$ cat config.mk
export PLATFORM = ihp-sg13g2
export DESIGN_NAME = byte_memory_controller
export DESIGN_NICKNAME = d
export VERILOG_FILES = /design/src/rtl/byte_memory_controller_pkg.sv /design/src/rtl/byte_memory_controller_phase_timer.sv /design/src/rtl/byte_memory_controller.sv
export SDC_FILE = /design/constraint.sdc
export NUM_CORES = 1
export LEC_CHECK = 0
export BUFFER_PORTS_ARGS = -buffer_cell sg13g2_buf_2
export CAP_MARGIN = 20
export CORE_MARGIN = 22
export CORE_UTILIZATION = 53
export CTS_BUF_LIST = sg13g2_buf_8
export DETAILED_ROUTE_END_ITERATION = 8
export PLACE_DENSITY = 0.87
export SKIP_LAST_GASP = 1
export SLEW_MARGIN = 5
export SYNTH_ARGS = -nofsm -noshare
export SYNTH_HDL_FRONTEND = slang
export SYNTH_SLANG_ARGS = --single-unit
$ cat constraint.sdc
create_clock -name clk -period 1 [get_ports clk]
set_input_delay 0.05 -clock clk [delete_from_list [all_inputs] [get_ports clk]]
set_output_delay 0.05 -clock clk [all_outputs]
set_load 0.01 [all_outputs]
$ cat src/rtl/byte_memory_controller_pkg.sv
// Shared state encoding and default timing for the byte memory controller.
// The helper functions size the single phase counter from the three phase lengths.
package byte_memory_controller_pkg;

  typedef enum logic [2:0] {
    IDLE     = 3'd0,
    W_SETUP  = 3'd1,
    W_STROBE = 3'd2,
    W_HOLD   = 3'd3,
    R_SETTLE = 3'd4,
    RESP     = 3'd5
  } state_t;

  localparam int DEFAULT_DATA_W        = 8;
  localparam int DEFAULT_ADDR_W        = 2;
  localparam int DEFAULT_SETUP_CYCLES  = 1;
  localparam int DEFAULT_STROBE_CYCLES = 2;
  localparam int DEFAULT_HOLD_CYCLES   = 1;

  function automatic int max3(input int a, input int b, input int c);
    int m;
    m = (a > b) ? a : b;
    return (m > c) ? m : c;
  endfunction

  function automatic int phase_count_width(input int setup, input int strobe, input int hold);
    return $clog2(max3(setup, strobe, hold) + 1);
  endfunction

endpackage

$ cat src/rtl/byte_memory_controller_phase_timer.sv
// Loadable down-counter shared by every timed phase; done is high while the count is zero.
// Loading N-1 on phase entry makes done rise on the phase's last cycle.
module phase_timer #(
  parameter int W = 2
) (
  input  logic         clk,
  input  logic         reset,
  input  logic         load,
  input  logic [W-1:0] load_value,
  output logic         done
);

  logic [W-1:0] count;

  always_ff @(posedge clk) begin
    if (reset) begin
      count <= '0;
    end else if (load) begin
      count <= load_value;
    end else if (count != '0) begin
      count <= count - 1'b1;
    end
  end

  assign done = (count == '0);

endmodule

$ cat src/rtl/byte_memory_controller.sv
// Clocked initiator for the latch-based byte memory: sequences setup, store strobe and hold
// around each write so latched data never races the enable, then returns a one-cycle response.
module byte_memory_controller
  import byte_memory_controller_pkg::*;
#(
  parameter int DATA_W        = DEFAULT_DATA_W,
  parameter int ADDR_W        = DEFAULT_ADDR_W,
  parameter int SETUP_CYCLES  = DEFAULT_SETUP_CYCLES,
  parameter int STROBE_CYCLES = DEFAULT_STROBE_CYCLES,
  parameter int HOLD_CYCLES   = DEFAULT_HOLD_CYCLES
) (
  input  logic              clk,
  input  logic              reset,
  input  logic              req_valid,
  output logic              req_ready,
  input  logic              req_write,
  input  logic [ADDR_W-1:0] req_addr,
  input  logic [DATA_W-1:0] req_wdata,
  output logic              rsp_valid,
  output logic [DATA_W-1:0] rsp_rdata,
  output logic [ADDR_W-1:0] mem_addr,
  output logic [DATA_W-1:0] mem_data,
  output logic              mem_store,
  input  logic [DATA_W-1:0] mem_memory
);

  localparam int CNT_W = phase_count_width(SETUP_CYCLES, STROBE_CYCLES, HOLD_CYCLES);
  localparam logic [CNT_W-1:0] SETUP_LOAD  = CNT_W'(SETUP_CYCLES - 1);
  localparam logic [CNT_W-1:0] STROBE_LOAD = CNT_W'(STROBE_CYCLES - 1);
  localparam logic [CNT_W-1:0] HOLD_LOAD   = CNT_W'(HOLD_CYCLES - 1);

  state_t            state;
  state_t            next_state;
  logic              op_write;
  logic              accept;
  logic              sample_rsp;
  logic              timer_load;
  logic              timer_done;
  logic [CNT_W-1:0]  timer_value;

  assign req_ready  = (state == IDLE) && !reset;
  assign accept     = req_valid && req_ready;
  assign sample_rsp = timer_done &&
                      (((state == W_HOLD) && op_write) || ((state == R_SETTLE) && !op_write));

  always_ff @(posedge clk) begin
    if (reset) begin
      state <= IDLE;
    end else begin
      state <= next_state;
    end
  end

  // Each timed phase reloads the shared counter for the phase it is about to enter.
  always_comb begin
    next_state  = state;
    timer_load  = 1'b0;
    timer_value = '0;
    case (state)
      IDLE: begin
        if (accept) begin
          next_state  = req_write ? W_SETUP : R_SETTLE;
          timer_load  = 1'b1;
          timer_value = SETUP_LOAD;
        end
      end
      W_SETUP: begin
        if (timer_done) begin
          next_state  = W_STROBE;
          timer_load  = 1'b1;
          timer_value = STROBE_LOAD;
        end
      end
      W_STROBE: begin
        if (timer_done) begin
          next_state  = W_HOLD;
          timer_load  = 1'b1;
          timer_value = HOLD_LOAD;
        end
      end
      W_HOLD: begin
        if (timer_done) begin
          next_state = RESP;
        end
      end
      R_SETTLE: begin
        if (timer_done) begin
          next_state = RESP;
        end
      end
      RESP: begin
        next_state = IDLE;
      end
      default: begin
        next_state = IDLE;
      end
    endcase
  end

  phase_timer #(
    .W(CNT_W)
  ) u_phase_timer (
    .clk        (clk),
    .reset      (reset),
    .load       (timer_load),
    .load_value (timer_value),
    .done       (timer_done)
  );

  // Store follows the registered next state, so it rises only after a full setup cycle
  // and drops one edge before addr/data are allowed to move.
  always_ff @(posedge clk) begin
    if (reset) begin
      mem_addr  <= '0;
      mem_data  <= '0;
      mem_store <= 1'b0;
      op_write  <= 1'b0;
      rsp_valid <= 1'b0;
      rsp_rdata <= '0;
    end else begin
      mem_store <= (next_state == W_STROBE);
      rsp_valid <= sample_rsp;
      if (sample_rsp) begin
        rsp_rdata <= mem_memory;
      end
      if (accept) begin
        mem_addr <= req_addr;
        mem_data <= req_wdata;
        op_write <= req_write;
      end
    end
  end

endmodule

==> metrics.txt, run 1 <==
area delta synth->final 28.73%; max-slew violations 0; Antenna diodes 0; Antenna Violating Nets Remaining 0; critical path required time ~1.0 ns; grt ovf 0; GP Congestion between 0.5 and 0.6; Synth Area per Inst about 19 um^2; Cell Pwr Density 857.0 mW/mm^2; Leak a little under 100 nW; worst skew pair latency approximately 0.14 ns; largest net degree at the start of global routing 9; drt first pass iters 4; normalized max-slew margin around 90%; share of post-route cells with drive strength above 1 between 30% and 40%; Starting Density between 50% and 60%; Metal3 Usage GRT under 10%; synthesized flop and latch total 26; worst hold-check slack 0.07450 ns; Metal4 WL 96 um; RSZ-0062 raised after global routing no; final setup vio count 0; I/O pin count between 40 and 50; Seq. cell area around 0.0013 mm^2; vias in the first global route about 1100; WL Metal2 approximately 2.7 mm; Metal3 WL approximately 1.9 mm; Filler cells between 150 and 200; fin crit period a little over 0.9 ns; Num CTS Buffers 5; Die X between 100 and 150 um; fmax between 1000 and 1500 MHz; CTS sink cnt 26; nets@finish approximately 230; DR vias approximately 1100; global-route wire length before repair just over 7 mm; Setup CP Type reg2reg; final hold viol count 0; Tightest Pin Transition 0.1842 ns; Clock transition at path regs around 0.03 ns; htree depth 2; Distinct cells, synth 24; post-route cell area between 0.003 and 0.004 mm^2; tap cells 0; area occupied by multi-input gates a little under 0.001 mm^2; Max Cap Viol 0; clk_skew 0.002959 ns; die height ~110 um; Mapped Area between 0.002 and 0.0025 mm^2; Iteration-0 DRC Markers 110; status complete, no violations; core area between 0.004 and 0.005 mm^2; DP Wirelength about 3.8 mm; Crit Path Max Fanout 7; GRT Total Usage roughly 5.5%; final WL around 4.7 mm; Placed Area about 0.0029 mm^2; Post-route DRC 0; worst hold-check path type in2reg; cells after synthesis ~130; post-synthesis sequential area ratio between 50% and 60%; busiest layer in global routing Metal2; Yosys warnings 1; GR Layer Usage Metal2 between 10 and 15%; max-fanout violation count 0; die area 0.01233 mm^2; GR Layer Usage Metal4 0%; initial antenna violation count 0; TritonCTS clock tree built; VDD IR max around 10000 uV; most common cell after layout, fill and taps aside buf_2; CP Data Arrival Time around 0.96 ns; CP Capture Type flop; row cnt 17; period utilisation layout slightly above 90%; clock tree buffer depth 2; drt via density 5.307; Setup TNS 0 ns; PortBufs 42; root buffer cell buf_8; Startpoint Class flop; commonest cells after routing, fill and taps aside 43 x buf_2, 26 x tiehi, 24 x dfrbpq_1; Post-CTS Hold Buffers 0; mean routed wirelength per cell ~23 um
## worst paths after layout
path | from | to | slack (ns) | cells after the start
worst max-delay path | state[0]$_SDFF_PP0_ | rsp_rdata[7]$_SDFFE_PP0P_ | 0.07 | 5
worst min-delay path | req_wdata[7] | mem_data[7]$_SDFFE_PP0P_ | 0.07 | 3
worst max register to register | state[0]$_SDFF_PP0_ | rsp_rdata[7]$_SDFFE_PP0P_ | 0.07 | 5
worst min register to register | u_phase_timer.count[0]$_SDFFE_PP0P_ | u_phase_timer.count[0]$_SDFFE_PP0P_ | 0.28 | 1
## kinds of logic after synthesis
group	after synthesis	share of synthesized area (%)
simple gates	62	23.55
flops	26	53.51
mux	9	6.936
xor+xnor	1	0.6098
compound gates	18	9.217
buf+inv	9	5.869
other cells	1	0.3049
## per-layer routing
layer | share of wire [%] | up-vias
Metal4 | 2.0 | 4
Metal3 | 40 | 31
Metal5 | 0.47 | -
Metal1 | - | 569
Metal2 | 57 | 484
## synth_stat cells
cell type	n	area [um^2]
xnor2_1	1	14.52
a21oi_1	5	45.36
inv_1	1	5.443
nand2b_1	3	27.22
nor3_1	5	45.36
and3_2	1	12.70
a22oi_1	4	43.39
mux2_1	8	145.2
and2_1	3	27.22
nand2_2	9	97.98
buf_2	2	18.14
nor2_2	2	21.77
nor2_1	2	14.52
dfrbpq_1	26	1274
buf_8	4	94.35
buf_1	1	7.258
nor2b_2	1	12.70
nand3_1	2	18.14
a21oi_2	9	130.6
buf_4	1	14.52
mux2_2	1	19.96
nor2b_1	20	181.4
tiehi	1	7.258
nand2_1	14	101.6
## report_power, final
part           internal, mW  switching [mW]
sequential             1.54          0.0449
clock                 0.375           0.245
combinational         0.211           0.214
total                  2.12           0.503
## sequential cells by signal, indices dropped and copies added (netlist names)
signal,cells
state,3
u_phase_timer.count,2
op_write,1
mem_addr,2
rsp_rdata,8
rsp_valid,1
mem_data,8
mem_store,1
## what timing repair did
item | CTS | global route
gates resized for setup | 1 | 3
setup endpoints to repair | 6 | 14
cloned | 0 | 0
setup buffers | 0 | 0
## per-stage QoR
| stage | worst slack, ns | utilization (%) | power [mW] | instances |
|---|---|---|---|---|
| detailed placement | 0.03275 | 68.26 | 1.998 | 198 |
| floorplan | 0.1355 | - | 1.872 | 151 |
| finish | 0.06676 | 71.48 | 2.626 | 205 |
| global route | 0.004958 | 71.48 | 2.714 | 205 |
| global placement | 0.08195 | 68.26 | 1.980 | 198 |
| CTS | 0.03000 | 71.35 | 2.629 | 205 |
## worst max-delay path: stages, from the launching register on
cell      delay, ns
dfrbpq_1       0.25
and2_1         0.12
a22oi_1        0.08
nor2b_2        0.07
buf_4          0.13
mux2_1         0.17
## layout make-up
type,count,area share [%]
clock buffer,5,3.848
clock inverter,2,0.3552
inverter,1,0.1776
multi-input combinational,90,31.44
sequential,26,41.68
tie,26,6.157
timing repair buffer,55,16.34
(Power assumes the default switching activity.)
==> run 2, diff against run 1 <==
--- a/config.mk
+++ b/config.mk
@@ -11,6 +11,7 @@
 export CORE_UTILIZATION = 53
 export CTS_BUF_LIST = sg13g2_buf_8
 export DETAILED_ROUTE_END_ITERATION = 8
+export HOLD_SLACK_MARGIN = 0.08
 export PLACE_DENSITY = 0.87
 export SKIP_LAST_GASP = 1
 export SLEW_MARGIN = 5
==> metrics.txt, run 2 (same netlist as run 1, synthesis figures left out) <==
status complete, no violations; area delta synth->final 34.91%; DR vias about 1100; Antenna diodes 0; final WL 4.864 mm; DP Wirelength approximately 3.8 mm; Setup crit start state[1]$_SDFF_PP0_; Switch Pwr about 0.5 mW; fin crit period 0.9266 ns; clock network power share between 20% and 30%; critical path required time 1.02 ns; worst skew pair latency 0.14 ns; vias in the first global route ~1100; fmax between 1000 and 1500 MHz; initial antenna violation count 0; final setup vio count 0; die height roughly 110 um; Filler cells 173; Cell Pwr Density between 800 and 900 mW/mm^2; period utilisation layout between 90% and 100%; max-fanout violation count 0; Sw Ratio 19.20%; GRT Total Usage 5.703%; PortBufs between 40 and 50; Leak 92.54 nW; row cnt 17; grt ovf 0; post-route cell area ~0.0032 mm^2; max-slew violations 0; nets@finish 236; commonest cells after routing, fill and taps aside 43 x buf_2, 26 x tiehi, 24 x dfrbpq_1; tap cells 0; most common cell after layout, fill and taps aside buf_2; core area ~0.0043 mm^2; htree depth 2; Tightest Pin Transition 0.1825 ns; CTS sink cnt 26; post-CTS setup buffers 0; Iteration-0 DRC Markers between 100 and 150; final total power 2.651 mW; Worst Hold Depth 3; Critical R2R Launch state[1]$_SDFF_PP0_; VDD IR max just over 10000 uV; drt via density 5.215; die area between 0.01 and 0.015 mm^2; Placed Area around 0.003 mm^2; drt first pass iters 4; worst hold-check path type in2reg; HP Start req_wdata[1]; clk_skew ~0.0030 ns; root buffer cell buf_8; Die X about 110 um; Crit Path Max Fanout 6; Post-route DRC 0; Clock transition at path regs about 0.030 ns; normalized max-slew margin between 90% and 100%; share of post-route cells with drive strength above 1 between 30% and 40%; Comb power frac around 17%; Worst Reg-to-Reg Cells 5; TritonCTS clock tree built; mean routed wirelength per cell about 23 um; clock tree buffer depth 2; Max Cap Viol 0; largest net degree at the start of global routing 9; top flop regs mem_data x8, rsp_rdata x8, state x3; CP Capture Type flop; Starting Density about 56%; global-route wire length before repair ~7.5 mm; GP Congestion between 0.5 and 0.6; Setup CP Type reg2reg; Int Power between 2 and 2.5 mW; Num CTS Buffers 5; sequential power share approximately three fifths; RSZ-0062 raised after global routing no; Antenna Violating Nets Remaining 0; Setup TNS 0 ns; Startpoint Class flop; final hold viol count 0; I/O pin count 43; CP Data Arrival Time between 0.9 and 1 ns
run 2: changes by cell type in the layout (fill, tap and decap cells not counted):
cell	previous run	this run
dlygate4sd3_1	0	9
run 2: what timing repair did:
item                                   in CTS  in global routing
gates resized for setup                     1                  3
setup endpoints to repair                   6                 15
hold buffers                                9                  0
endpoints found under the hold margin       9                  0
run 2: worst paths after layout:
path	slack [ns]	end
max	0.07	rsp_rdata[7]$_SDFFE_PP0P_
min	0.08	mem_data[1]$_SDFFE_PP0P_
min reg2reg	0.28	u_phase_timer.count[0]$_SDFFE_PP0P_
max reg2reg	0.07	rsp_rdata[7]$_SDFFE_PP0P_
run 2: layout make-up:
| class | count | area [um^2] | area share [%] |
|---|---|---|---|
| repair buffers | 64 | 647.7 | 20.17 |
| clock inverters | 2 | 10.89 | 0.3390 |
| inverters | 1 | 5.443 | 0.1695 |
| clock buffers | 5 | 117.9 | 3.672 |
| multi-input cells | 90 | 963.4 | 30.00 |
| tie cells | 26 | 188.7 | 5.876 |
| flip-flops and latches | 26 | 1277 | 39.77 |
run 2: power groups by stage:
| stage | clock network [mW] | registers (mW) | logic [mW] |
|---|---|---|---|
| floorplan | 0 | 1.59 | 0.281 |
| global placement | 0 | 1.59 | 0.395 |
| detailed placement | 0 | 1.59 | 0.408 |
| CTS | 0.630 | 1.58 | 0.442 |
| global route | 0.667 | 1.59 | 0.483 |
| finish | 0.623 | 1.58 | 0.446 |
run 2: worst max-delay path: stages (launching register included):
cell,delay [ns]
dfrbpq_2,0.22
nor2b_2,0.14
a22oi_1,0.09
nor2b_2,0.07
buf_4,0.13
mux2_1,0.17
run 2: stage by stage:
step / util, % / hold WS (ns) / std cells / setup WS (ns)
2_1_floorplan: - / 0.1481 / 151 / 0.1355
3_3_place_gp: 68.26 / 0.2165 / 198 / 0.08195
3_5_place_dp: 68.26 / 0.2222 / 198 / 0.03275
4_1_cts: 74.78 / 0.08010 / 214 / 0.03000
5_1_grt: 74.90 / 0.08171 / 214 / 0.004228
6_report: 74.90 / 0.08500 / 214 / 0.07337
run 2: layer usage:
layer   part of all wire, %  global-route usage [%]  routed length (um)
Metal5                    0                       0                   0
Metal4                  3.1                       0                 149
Metal3                   39                   8.397                1917
Metal2                   58                   15.30                2797
==> run 3, diff against run 2 <==
--- a/config.mk
+++ b/config.mk
@@ -13,6 +13,7 @@
 export DETAILED_ROUTE_END_ITERATION = 8
 export HOLD_SLACK_MARGIN = 0.08
 export PLACE_DENSITY = 0.87
+export SETUP_SLACK_MARGIN = 0.1
 export SKIP_LAST_GASP = 1
 export SLEW_MARGIN = 5
 export SYNTH_ARGS = -nofsm -noshare
==> metrics.txt, run 3 (same netlist as run 1, synthesis figures left out) <==
fmax approximately 1100 MHz; clock tree buffer depth 2; PortBufs 42; Cell Pwr Density about 820 mW/mm^2; most common cell after layout, fill and taps aside buf_2; Antenna Violating Nets Remaining 0; Post-route DRC 0; clk_skew 0.003229 ns; final WL between 5 and 6 mm; hold path endpoint mem_data[1]$_SDFFE_PP0P_; Filler cells roughly 170; root buffer cell buf_8; RSZ-0062 raised after global routing yes; Placed Area between 0.002 and 0.003 mm^2; worst path buffer plus inverter count 1; grt ovf 0; Iteration-0 DRC Markers ~140; final setup vio count 0; CP Data Arrival Time a little over 0.9 ns; Metal3 WL 1.927 mm; max-slew violations 0; Setup CP Type reg2reg; Worst Hold Depth 3; TritonCTS clock tree built; htree depth 2; worst hold-check path type in2reg; VDD IR max 13340 uV; Tightest Pin Transition 0.1865 ns; normalized max-slew margin 92.56%; top flop regs mem_data x8, rsp_rdata x8, state x3; row cnt 17; I/O pin count 43; CP max stage delay around 0.22 ns; initial antenna violation count 0; Leak 88.66 nW; tap cells 0; global-route wire length before repair between 7 and 8 mm; die area roughly 0.012 mm^2; Antenna diodes 0; mean routed wirelength per cell 22.97 um; critical path required time just over 1 ns; Top Family by Delay on Critical Path flip-flops; share of post-route cells with drive strength above 1 between 30% and 40%; GP Congestion 0.5800; period utilisation layout approximately nine tenths; worst skew pair latency ~0.14 ns; area occupied by multi-input gates a little under 0.001 mm^2; most used cell, CP nor2b_2; final hold viol count 0; Setup TNS 0 ns; drt via density about 5.2; Starting Density 55.52%; vias in the first global route ~1100; Crit Path Max Fanout 6; Max Cap Viol 0; CP Capture Type flop; max-fanout violation count 0; WL Metal2 approximately 3 mm; Num CTS Buffers 5; largest net degree at the start of global routing 9; fin crit period 0.8865 ns; Clock transition at path regs about 0.030 ns; GRT Total Usage 5.712%; Die X around 110 um; Critical R2R Launch state[2]$_SDFF_PP0_; HP Start req_wdata[1]; DR vias 1158; area delta synth->final 38.87%; CP max-delay cell dfrbpq_2; die height approximately 110 um; Seq. cell area ~0.0013 mm^2; Metal4 WL ~190 um; commonest cells after routing, fill and taps aside 44 x buf_2, 26 x tiehi, 23 x dfrbpq_1; status complete, no violations; Worst Reg-to-Reg Cells 5; drt first pass iters 4; Startpoint Class flop; Worst R2R Setup Slack ~0.11 ns; core area around 0.0043 mm^2; worst-path cell chain nor2b_2 > a22oi_1 > nor2b_2 > buf_8 > mux2_1; CTS sink cnt 26; post-route cell area around 0.0033 mm^2; DP Wirelength 3.755 mm; Worst R2R End rsp_rdata[7]$_SDFFE_PP0P_; nets@finish ~250
## run 3: power breakdown
part / internal (mW) / switching (mW)
logic: 0.261 / 0.234
registers: 1.54 / 0.0434
clock network: 0.375 / 0.249
total: 2.17 / 0.526
## run 3: worst max-delay path by stage
stage                                    from                   endpoint  slack [ns]  cells after the start
after floorplan           state[1]$_SDFF_PP0_  rsp_rdata[0]$_SDFFE_PP0P_        0.14                      5
after global placement    state[1]$_SDFF_PP0_  rsp_rdata[2]$_SDFFE_PP0P_        0.08                      5
after detailed placement  state[1]$_SDFF_PP0_  rsp_rdata[7]$_SDFFE_PP0P_        0.03                      5
after CTS                 state[1]$_SDFF_PP0_  rsp_rdata[7]$_SDFFE_PP0P_         0.1                      5
after global routing      state[2]$_SDFF_PP0_  rsp_rdata[7]$_SDFFE_PP0P_        0.08                      5
final                     state[2]$_SDFF_PP0_  rsp_rdata[7]$_SDFFE_PP0P_        0.11                      5
## run 3: layer usage
layer / vias to the layer above / part of all wire (%) / global-route usage, %
Metal2: 507 / 59 / 15.34
Metal3: 46 / 38 / 8.397
Metal5: - / 0 / 0
Metal4: 0 / 3.7 / 0
Metal1: 605 / - / -
## run 3: worst register-to-register path, stage delays in order (launching register included)
cell and delay, ns:
dfrbpq_2 0.22, nor2b_2 0.13, a22oi_1 0.08, nor2b_2 0.08
buf_8 0.10, mux2_1 0.16
## run 3: layout make-up
type                            count  share of cell area (%)
Inverter                            1                  0.1647
Clock inverter                      2                  0.3293
Sequential cell                    26                   38.69
Tie cell                           26                   5.708
Clock buffer                        5                   3.568
Multi-Input combinational cell     90                   29.42
Timing Repair Buffer               73                   22.12
## run 3: repair_timing
item | 4_1_cts | 5_1_grt
gates resized for setup | 5 | 7
hold endpoints to repair | 9 | 0
gates cloned | 0 | 0
hold buffers | 9 | 0
pin swaps | 1 | 6
endpoints found under the setup margin | 18 | 21
setup buffers | 1 | 8
## run 3: metrics by stage
| stage | power (mW) | hold slack [ns] | utilization (%) | setup WS, ns | instances |
|---|---|---|---|---|---|
| floorplan | 1.872 | 0.1481 | - | 0.1355 | 151 |
| global placement | 1.980 | 0.2165 | 68.26 | 0.08195 | 198 |
| detailed placement | 1.998 | 0.2222 | 68.26 | 0.03275 | 198 |
| CTS | 2.659 | 0.08009 | 75.12 | 0.09980 | 215 |
| global route | 2.790 | 0.07927 | 77.11 | 0.07553 | 223 |
| finish | 2.701 | 0.08717 | 77.11 | 0.1135 | 223 |
